**src/rtl/poly_result_streamer.sv**
```systemverilog
// rtl/poly_result_streamer.sv - streams result-RAM coefficients out over a valid/ready port
module poly_result_streamer #(
    parameter int N  = 256,
    parameter int W  = 12,
    parameter int AW = 8
) (
    input  logic          clk,
    input  logic          rst,
    input  logic          start,
    input  logic          bitrev,
    output logic          rd_en,
    output logic [AW-1:0] rd_addr,
    input  logic [W-1:0]  rd_data,
    output logic [W-1:0]  out_data,
    output logic          out_valid,
    input  logic          out_ready,
    output logic          out_last,
    output logic          busy,
    output logic          done
);

    localparam logic [1:0] S_IDLE   = 2'd0;
    localparam logic [1:0] S_STREAM = 2'd1;
    localparam logic [1:0] S_DRAIN  = 2'd2;
    localparam logic [1:0] S_DONE   = 2'd3;

    localparam logic [AW-1:0] LAST_IDX = AW'(N - 1);

    logic [1:0]    state;
    logic [AW-1:0] ic;
    logic [AW-1:0] bc;
    logic [AW-1:0] ic_rev;
    logic          rev_q;
    logic          inflight;
    logic [1:0]    occ;
    logic [W-1:0]  head;
    logic [W-1:0]  tail;
    logic          pop;
    logic          issue;
    logic          launch;
    logic [2:0]    pending;

    // Buffer slots already spoken for: stored entries plus the read whose data lands next edge
    always_comb begin
        pending = {1'b0, occ} + {2'b00, inflight};
    end

    // Issue a read only when the 2-entry buffer is guaranteed a free slot for its data
    always_comb begin
        pop    = out_valid & out_ready;
        launch = (state == S_IDLE) & start;
        issue  = (state == S_STREAM) & ((pending - {2'b00, pop}) < 3'd2);
    end

    // Mirror the issue counter for bit-reversed traversal
    always_comb begin
        ic_rev = '0;
        for (int i = 0; i < AW; i++) begin
            ic_rev[i] = ic[AW-1-i];
        end
    end

    // Drive the RAM port; the address is parked at zero whenever no read is issued
    always_comb begin
        rd_en   = issue;
        rd_addr = issue ? (rev_q ? ic_rev : ic) : '0;
    end

    // Present the buffer head and status flags
    always_comb begin
        out_valid = (occ != 2'd0);
        out_data  = head;
        out_last  = out_valid & (bc == LAST_IDX);
        busy      = (state == S_STREAM) | (state == S_DRAIN);
        done      = (state == S_DONE);
    end

    // Transfer sequencing: issue phase, drain of buffered beats, one-cycle completion
    always_ff @(posedge clk) begin
        if (rst) begin
            state <= S_IDLE;
        end else begin
            case (state)
                S_IDLE: begin
                    if (start) begin
                        state <= S_STREAM;
                    end
                end
                S_STREAM: begin
                    if (issue && (ic == LAST_IDX)) begin
                        state <= S_DRAIN;
                    end
                end
                S_DRAIN: begin
                    if (pop && (bc == LAST_IDX)) begin
                        state <= S_DONE;
                    end
                end
                default: begin
                    state <= S_IDLE;
                end
            endcase
        end
    end

    // Issue and beat counters, plus the read order captured when the transfer launches
    always_ff @(posedge clk) begin
        if (rst) begin
            ic    <= '0;
            bc    <= '0;
            rev_q <= 1'b0;
        end else if (launch) begin
            ic    <= '0;
            bc    <= '0;
            rev_q <= bitrev;
        end else begin
            if (issue) begin
                ic <= ic + 1'b1;
            end
            if (pop) begin
                bc <= bc + 1'b1;
            end
        end
    end

    // Remember a read issued this cycle so its data is captured on the next edge
    always_ff @(posedge clk) begin
        if (rst) begin
            inflight <= 1'b0;
        end else begin
            inflight <= issue;
        end
    end

    // Two-entry output buffer; head doubles as the registered output beat
    always_ff @(posedge clk) begin
        if (rst) begin
            occ  <= 2'd0;
            head <= '0;
            tail <= '0;
        end else if (launch) begin
            occ <= 2'd0;
        end else begin
            case (occ)
                2'd0: begin
                    if (inflight) begin
                        head <= rd_data;
                        occ  <= 2'd1;
                    end
                end
                2'd1: begin
                    if (inflight && pop) begin
                        head <= rd_data;
                    end else if (inflight) begin
                        tail <= rd_data;
                        occ  <= 2'd2;
                    end else if (pop) begin
                        occ <= 2'd0;
                    end
                end
                default: begin
                    if (pop) begin
                        head <= tail;
                        if (inflight) begin
                            tail <= rd_data;
                        end else begin
                            occ <= 2'd1;
                        end
                    end
                end
            endcase
        end
    end

endmodule

```
**config.mk**
```make
export PLATFORM = asap7
export DESIGN_NAME = poly_result_streamer
export DESIGN_NICKNAME = d
export VERILOG_FILES = /design/src/rtl/poly_result_streamer.sv
export SDC_FILE = /design/constraint.sdc
export NUM_CORES = 1
export LEC_CHECK = 0
export CELL_PAD_IN_SITES_DETAIL_PLACEMENT = 0
export CELL_PAD_IN_SITES_GLOBAL_PLACEMENT = 2
export CORE_UTILIZATION = 44
export CORNER = BC
export CTS_CLUSTER_DIAMETER = 20
export CTS_CLUSTER_SIZE = 24
export DETAILED_ROUTE_END_ITERATION = 10
export DONT_BUFFER_PORTS = 1
export PLACE_DENSITY_LB_ADDON = 0.1
export RECOVER_POWER = 100
export SKIP_LAST_GASP = 1
export SLEW_MARGIN = 20
export SYNTH_ARGS = -nofsm -noshare
export SYNTH_HDL_FRONTEND = slang
export SYNTH_SLANG_ARGS = --single-unit
```
**constraint.sdc**
```tcl
# times in ps, capacitances in fF
create_clock -name clk -period 570 [get_ports clk]
set_clock_uncertainty 20 [all_clocks]
set_input_delay 57 -clock clk [delete_from_list [all_inputs] [get_ports clk]]
set_output_delay 57 -clock clk [all_outputs]
set_load 5 [all_outputs]
```
==> results of run 1 <==
metal layers:
layer,track usage,part of all wire,routed length [um]
M2,0.1701,0.45,309
M3,0.1229,0.42,290
M4,0.02841,0.098,68
M5,0.02011,0.039,27
M6,0,0,0
M7,0,0,0
cell type report:
class / count / area (um^2)
Multi-Input combinational cell: 170 / 20.11
Fill cell: 432 / 43.62
Sequential cell: 46 / 13.41
Tap cell: 66 / 1.925
Timing Repair Buffer: 2 / 0.1458
Clock buffer: 7 / 0.5978
Clock inverter: 1 / 0.1021
Inverter: 43 / 1.881
worst max-delay path by stage:
stage	cells past startpoint	endpoint	slack, ps
after global placement	4	rd_addr[4]	225
after CTS	4	rd_addr[3]	172
after detailed placement	4	rd_addr[3]	224
after floorplan	6	rd_addr[0]	304
after global routing	4	rd_addr[3]	153
final	4	rd_addr[3]	167
state kept, by name, indices dropped and copies added, names as in the netlist:
register  count
bc            8
tail         12
inflight      1
ic            8
state         2
occ           2
out_data     12
rev_q         1
cells by family after synthesis:
kind of cell / share of synthesized area
AOI/OAI and AO/OA: 0.3218
DFF: 0.3588
xor gates and xnor gates: 0.01287
and+or+nand+nor: 0.2051
buffers and inverters: 0.1014
power by group:
part	internal, mW	switching (mW)
combinational	0.00886	0.0180
sequential	0.126	0.00385
clock	0.0220	0.0425
worst max-delay path, stage by stage (launching register included):
cell      delay, ps
DFFHQNx1        114
AO21x1           39
AO22x1           32
AND3x1           42
OA211x2          50
synth_stat cells:
master,number
OA211x2,38
NAND2x1,29
OA21x2,1
BUFx3,8
AOI221x1,1
OR5x1,7
AOI22x1,1
AO211x2,12
AND3x1,12
AO22x2,1
INVx4,1
OR4x1,6
AND2x4,1
XOR2x2,3
AO31x2,1
OR3x1,10
BUFx2,10
INVx1,42
AOI211x1,12
OAI21x1,6
NOR2x1,3
AOI21x1,3
AO21x1,6
AND5x1,1
AND4x1,2
OA33x2,1
AND2x2,5
BUFx6f,3
AO221x1,1
DFFHQNx1,46
OR2x2,7
metrics by stage:
stage                     total power, mW  setup WS, ps  area, um^2
final                              0.2208         167.5       38.17
after global routing               0.2277         152.6       38.17
after CTS                          0.2234         172.2       38.29
after detailed placement           0.1604         223.6       37.44
after global placement             0.1605         225.3       37.44
after floorplan                    0.1622         303.6       37.38
==> flow_summary.yaml, run 1 <==
status:
  status: "finished clean"
critical_path:
  rrSetupSlack_ps: 217
  criticalPathCategory: "flip-flop to primary output"
  cp-end-kind: "primary output"
  cp_max_fo: 34
  startpoint_type: "flip-flop"
  r2r_cells: 5
  cp.required_ps: 493
  cp-startpoint: "occ[1]"
  worstPathArrival_ps: 326
  reg2reg_from: "occ[1]"
  r2r-end: "out_data[5]"
placement:
  hpwl_um: 479.6
  place_congestion: 0.5329
  port_buffers: 0
  dp.cells: 325
timing:
  finalCritPeriodShare: 0.7062
  fin_hold_ws_ps: 1.993
  hold_violations: 0
  fmax_ghz: 2.484
  rsz0062_at_grt: "no"
  setup_violations: 0
  min_period_ps: 402.5
  tightest_slew_ps: 196.1
  slew_violations: 0
  maxSlewHeadroom: 0.3873
  tns_ps: 0
synth:
  syn-cell-area_um2: 37.38
  ys_ff_latch: 46
  synthTopCellsByArea: "DFFHQNx1 36%, OA211x2 12%, AO211x2 7.5%, NAND2x1 6.8%, AOI211x1 5.6%"
  syn_avg_cell_area_um2: 0.1335
  synth_top_area_share: 0.3588
  synthesis.instances: 280
  yosysUniqueCellTypes: 31
  syn-num-nets: 297
  yosysWarnings: 1
  seq_area_frac_synth: 0.3588
  yosys.area.top_type: "DFFHQNx1"
die:
  rows: 33
  die-area_um2: 125.8
  initial_core_util: 0.4570
  die_h_um: 11.22
  ios: 42
  die_w_um: 11.22
  core-area_um2: 81.79
cells_and_area:
  area_growth_pct: 2.106
  antenna_cells: 0
  final_cell_mix: "46 x DFFHQNx1, 43 x INVx1, 38 x OA211x2"
  final_common_cell: "DFFHQNx1"
  post-route-util: 0.4667
  final_cells: 335
  drive_above_1_share: 0.2937
  nNetsFinal: 285
cts:
  cts_resized: 0
  clk_pin_slew_ps: 34
  max-clock-path-buffers: 2
  postCtsSetupRepairBufs: 0
  clockRootBuffer: "BUFx2"
  clock_latency_ps: 42
  cts_hold_buffers: 2
  cts_made_buffers: 5
  tritoncts: "done"
  cts.sinks: 46
  h-tree-depth: 2
global_routing:
  grt_pass1_wl_um: 1121
  overflow: 0
  grt_max_degree: 35
  grt_usage: 0.06955
  grt_pass1_vias: 2234
pwr:
  ir_drop_uv: 1385
  power_leakage_nw: 21.66
  power_density_nw_per_um2: 5785
drt:
  drt_iter0_markers: 69
  wl_um: 694
  antenna_left: 0
  wl_per_cell_um: 2.072
  via_per_inst: 7.299
  firstDrtPassIters: 4
  drcViolationCount: 0
  dr_total_vias: 2445
worst_hold_path:
  min_path_cells: 2
  hp-class: "primary input to flip-flop"
  hold_start: "rst"
  worstHoldEndpoint: "ic[7]"
job:
  cap_viol_max_count: 0
Note: power is estimated with default switching activity, not from simulation.
==> run 2, diff against run 1 <==
--- a/config.mk
+++ b/config.mk
@@ -5,9 +5,10 @@
 export SDC_FILE = /design/constraint.sdc
 export NUM_CORES = 1
 export LEC_CHECK = 0
+export ABC_AREA = 1
 export CELL_PAD_IN_SITES_DETAIL_PLACEMENT = 0
 export CELL_PAD_IN_SITES_GLOBAL_PLACEMENT = 2
-export CORE_UTILIZATION = 44
+export CORE_UTILIZATION = 41
 export CORNER = BC
 export CTS_CLUSTER_DIAMETER = 20
 export CTS_CLUSTER_SIZE = 24
==> constraint.sdc (replaced) <==
# times in ps, capacitances in fF
create_clock -name clk -period 398 [get_ports clk]
set_clock_uncertainty 20 [all_clocks]
set_input_delay 39.8 -clock clk [delete_from_list [all_inputs] [get_ports clk]]
set_output_delay 39.8 -clock clk [all_outputs]
set_load 5 [all_outputs]
==> run 2 against run 1 <==
  * Setup slack got worse by 120 ps
  * Cell area increased by 15%
  * Critical endpoint is now rd_en
  * Clock power increased by 75%
  * Combinational power increased by 120%
  * Final cell count increased by 27%
  * First-iteration DRC count decreased by 33%
  * Clock-buffer cell count unchanged
  * Critical path depth unchanged
  * Worst hold slack got worse by 0.42 ps
  * Core utilization decreased by 0.81 points
==> flow_summary.yaml, run 2 <==
placement:
  placedInstanceArea_um2: 40.98
  hpwl_um: 508.7
  port_buffers: 0
  place_congestion: 0.5023
cts:
  h-tree-depth: 2
  clk_pin_slew_ps: 34
  max-clock-path-buffers: 2
  postCtsSetupRepairBufs: 0
  cts_made_buffers: 5
  cts_resized: 0
  tritoncts: "done"
  clock_latency_ps: 42
  cts.sinks: 46
  clockRootBuffer: "BUFx2"
synth:
  yosysUniqueCellTypes: 28
  synthTopCellsByArea: "DFFHQNx1 33%, NOR2x1 11%, AO21x1 7.3%, AOI21x1 6.0%, OAI21x1 5.5%"
  synth.most_common_cell: "NOR2x1"
  synth_simple_gate_area_frac: 0.3549
  synthArstFlopShare: 0
  synthAdderAreaFrac: 0
  ys_ff_latch: 46
  synth_comb_area_leader: "simple AND/OR/NAND/NOR gates"
  seq_area_frac_synth: 0.3301
  synth_top_area_share: 0.3301
  synth_xor_xnor_area_share: 0.007894
  syn_avg_cell_area_um2: 0.1239
  synth_common_cells: "49 x NOR2x1, 46 x DFFHQNx1, 35 x INVx1"
  yosysWarnings: 1
  yosys.area.top_type: "DFFHQNx1"
  synthesis.instances: 328
  ys.flop_type: "DFFHQNx1"
  syn-cell-area_um2: 40.63
  syn-num-nets: 345
  synth_compound_area_frac: 0.2124
global_routing:
  grt_max_degree: 25
  grt_usage: 0.06573
  grt_pass1_vias: 2454
  overflow: 0
  grt_pass1_wl_um: 1177
cells_and_area:
  antenna_cells: 0
  design_area_um2: 44.05
  area_growth_pct: 8.397
  final_common_cell: "NOR2x1"
  final_cell_mix: "49 x NOR2x1, 46 x DFFHQNx1, 41 x BUFx2"
  drive_above_1_share: 0.2585
  nNetsFinal: 368
critical_path:
  cp-end-kind: "primary output"
  crit_family: "simple AND/OR/NAND/NOR gates"
  criticalPathCategory: "flip-flop to primary output"
  path_buf_inv: 1
  cp-startpoint: "occ[1]"
  startpoint_type: "flip-flop"
  cp_common_cell: "NAND2x1"
  cp_max_fo: 18
  critPathMaxStageDelay_ps: 85
  worstPathArrival_ps: 292
  cp_cell_sequence: "NAND2x1 -> NAND2x1 -> NAND2x2 -> INVx5"
  cp.required_ps: 338
  reg2reg_from: "occ[1]"
  cpMaxStageDelayCell: "DFFHQNx1"
pwr:
  power_leakage_nw: 24.52
  ir_drop_uv: 1895
  power_density_nw_per_um2: 8141
die:
  die_h_um: 11.96
  ios: 42
  die-area_um2: 142.9
  core-area_um2: 96.05
  rows: 36
  die_w_um: 11.96
  initial_core_util: 0.4230
drt:
  wl_um: 709
  dr_total_vias: 2585
  antenna_left: 0
  via_per_inst: 6.097
  drcViolationCount: 0
  drt_iter0_markers: 46
  wl_per_cell_um: 1.672
  firstDrtPassIters: 2
timing:
  hold_violations: 0
  setup_violations: 0
  tns_ps: 0
  tightest_slew_ps: 144.6
  fmax_ghz: 2.841
  min_period_ps: 352.0
  maxSlewHeadroom: 0.5482
  rsz0062_at_grt: "no"
  slew_violations: 0
  finalCritPeriodShare: 0.8845
job:
  cap_viol_max_count: 0
status:
  status: "finished clean"
worst_hold_path:
  hp-class: "primary input to flip-flop"
  hold_start: "rd_data[3]"
==> run 2: worst paths after layout <==
check	depth (start not counted)	to	slack [ps]
worst max-delay path	4	rd_en	46
worst min-delay path	3	out_data[3]	2
worst max register to register	7	ic[7]	80
worst min register to register	1	bc[3]	24
==> run 2: worst register-to-register path, stage by stage (launching register included) <==
cell	delay [ps]
DFFHQNx1	85
NAND2x1	63
NAND2x1	38
NAND2x2	48
INVx5	16
NAND2x1	18
OAI21x1	12
NOR2x2	9
==> run 2: timing repair <==
| action | CTS | global route |
|---|---|---|
| endpoints found under the setup margin | 0 | 0 |
| hold buffers | 30 | 4 |
| hold endpoints to repair | 29 | 4 |
==> run 2: cells by family (layout without fill, tap and decap cells) <==
| kind of cell | after synthesis | in the layout |
|---|---|---|
| XOR/XNOR | 2 | 2 |
| buffers and inverters | 59 | 83 |
| AND/OR/NAND/NOR | 139 | 139 |
| flip-flops | 46 | 46 |
| AO/OA/AOI/OAI | 82 | 82 |
==> run 2: through the flow <==
step	utilization	hold slack, ps	std cells	total power, mW	setup slack [ps]
2_1_floorplan	-	20.94	328	0.2426	194.7
3_3_place_gp	0.4246	16.59	381	0.2423	105.8
3_5_place_dp	0.4267	16.69	382	0.2437	101.5
4_1_cts	0.4589	0.01492	420	0.3621	60.40
5_1_grt	0.4586	0.05287	424	0.3694	28.17
6_report	0.4586	1.577	424	0.3586	45.96
==> run 2: report_power, final <==
part	leakage (nW)	switching (mW)	internal, mW
Clock	0.723	0.0606	0.0528
Combinational	16.2	0.0372	0.0211
Sequential	7.56	0.00673	0.180
Total	24.5	0.105	0.254
==> run 2: final cells by class <==
cell class,instances,area [um^2]
multi-input combinational,223,23.20
clock buffer,7,0.8311
fill,534,52.01
inverter,39,1.808
timing repair buffer,36,2.624
clock inverter,1,0.07290
tap,72,2.100
sequential,46,13.41
==> run 2: routing by layer <==
metal  track usage  share of wire  vias to the layer above  wire (um)
M6               0              0                        0          0
M7               0              0                        -          0
M1               -              -                     1094          -
M5         0.02233          0.038                        0         27
M4         0.02358          0.066                       26         47
M3          0.1100           0.41                       76        290
M2          0.1696           0.48                     1389        342
==> run 3, diff against run 2 <==
--- a/config.mk
+++ b/config.mk
@@ -6,14 +6,14 @@
 export NUM_CORES = 1
 export LEC_CHECK = 0
 export ABC_AREA = 1
+export BUFFER_PORTS_ARGS = -buffer_cell BUFx2_ASAP7_75t_R
 export CELL_PAD_IN_SITES_DETAIL_PLACEMENT = 0
 export CELL_PAD_IN_SITES_GLOBAL_PLACEMENT = 2
-export CORE_UTILIZATION = 41
+export CORE_UTILIZATION = 37
 export CORNER = BC
 export CTS_CLUSTER_DIAMETER = 20
 export CTS_CLUSTER_SIZE = 24
 export DETAILED_ROUTE_END_ITERATION = 10
-export DONT_BUFFER_PORTS = 1
 export PLACE_DENSITY_LB_ADDON = 0.1
 export RECOVER_POWER = 100
 export SKIP_LAST_GASP = 1
==> run 3 against run 2 <==
  * Wire length decreased by 3.1%
  * Die area increased by 9.0%
  * Via count increased by 0.89%
  * Largest power group unchanged
  * Sequential power about the same
  * Critical path type unchanged
  * Final cell count increased by 5.7%
  * Register-to-register slack improved by 29 ps
  * Highest routed layer unchanged
  * Clock power decreased by 11%
  * Clock-buffer cell count increased by 1
  * Critical path depth increased by 1
==> flow_summary.yaml, run 3 (synthesis results as in run 2) <==
global_routing:
  grt_pass1_vias: 2443
  grt_max_degree: 25
  overflow: 0
  grt_pass1_wl_um: 1134
  grt_usage: 0.05680
worst_hold_path:
  hold_start: "rd_data[2]"
  min_path_cells: 4
  worstHoldEndpoint: "tail[2]"
  hp-class: "primary input to flip-flop"
timing:
  fmax_ghz: 2.916
  fin_ws_ps: 55.05
  tightest_slew_ps: 173.0
  slew_violations: 0
  setup_violations: 0
  finalCritPeriodShare: 0.8617
  rsz0062_at_grt: "no"
  hold_violations: 0
  maxSlewHeadroom: 0.4594
  min_period_ps: 342.9
  tns_ps: 0
cts:
  clock_latency_ps: 41
  cts_hold_buffers: 13
  clk_pin_slew_ps: 31
  cts_resized: 0
  clockRootBuffer: "BUFx2"
  cts_made_buffers: 5
  h-tree-depth: 2
  max-clock-path-buffers: 2
  tritoncts: "done"
  postCtsSetupRepairBufs: 0
  cts.sinks: 46
critical_path:
  r2r_cells: 7
  r2r-end: "state[0]"
  rrSetupSlack_ps: 109
  startpoint_type: "flip-flop"
  reg2reg_from: "occ[1]"
  criticalPathCategory: "flip-flop to primary output"
  cp.required_ps: 338
  cp-end-kind: "primary output"
  worstPathArrival_ps: 283
  cp_max_fo: 18
drt:
  antenna_left: 0
  drt_iter0_markers: 32
  wl_per_cell_um: 1.533
  dr_wl_m4_um: 40
  wl_um: 687
  firstDrtPassIters: 2
  via_per_inst: 5.821
  wl_m2_um: 332
  dr_total_vias: 2608
  drcViolationCount: 0
  dr_wl_m3_um: 292
die:
  die-area_um2: 155.7
  rows: 38
  die_h_um: 12.48
  initial_core_util: 0.3800
  ios: 42
  core-area_um2: 106.9
  die_w_um: 12.48
cells_and_area:
  antenna_cells: 0
  seqCellArea_um2: 13.41
  area_growth_pct: 12.16
  nFillCells: 569
  final_common_cell: "BUFx2"
  drive_above_1_share: 0.2957
  nNetsFinal: 388
  final_cell_mix: "60 x BUFx2, 49 x NOR2x1, 46 x DFFHQNx1"
  multiInputGateArea_um2: 23.20
job:
  cap_viol_max_count: 0
placement:
  port_buffers: 41
  place_congestion: 0.4941
  hpwl_um: 517.1
  place_ws_ps: 113.1
pwr:
  power_density_nw_per_um2: 7676
  ir_drop_uv: 2054
  power_leakage_nw: 25.82
status:
  status: "finished clean"
-- run 3: worst max-delay path, cell delays in order, from the launching register on --
cell and delay [ps]:
DFFHQNx1 86, NAND2x1 46, NAND2x1 33, NAND2x2 43
INVx5 9, BUFx2 21
-- run 3: cell type report --
type / instances / area share
Tap cell: 76 / 0.04862
Clock buffer: 8 / 0.01727
Timing Repair Buffer: 56 / 0.09149
Inverter: 39 / 0.03935
Sequential cell: 46 / 0.2943
Multi-Input combinational cell: 223 / 0.5090
-- run 3: worst max-delay path by stage --
stage	from	end	depth (start not counted)
global route	occ[1]	rd_en	5
global placement	occ[1]	rd_en	5
floorplan	state[0]	ic[7]	8
detailed placement	occ[1]	rd_en	5
CTS	occ[1]	rd_en	5
finish	occ[1]	rd_en	5
-- run 3: power breakdown --
part,switching (mW),total (mW),internal (mW)
clock network,0.0576,0.101,0.0434
logic,0.0383,0.0621,0.0238
registers,0.00670,0.187,0.180
-- run 3: routing by layer --
layer	track usage	share of wire	vias to the layer above
M2	0.1425	0.48	1365
M5	0.01760	0.031	0
M4	0.01754	0.058	25
M3	0.1015	0.43	84
M7	0	0	-
M1	-	-	1134
M6	0	0	0
-- run 3: through the flow --
step	area, um^2	hold WS, ps	utilization	power [mW]	std cells
6_report	45.58	3.060	0.4262	0.3499	448
2_1_floorplan	40.63	20.94	-	0.2426	328
3_3_place_gp	43.89	22.45	0.4104	0.2532	426
5_1_grt	45.58	1.993	0.4262	0.3600	448
4_1_cts	45.77	2.275	0.4280	0.3524	448
3_5_place_dp	44.03	23.05	0.4118	0.2540	427
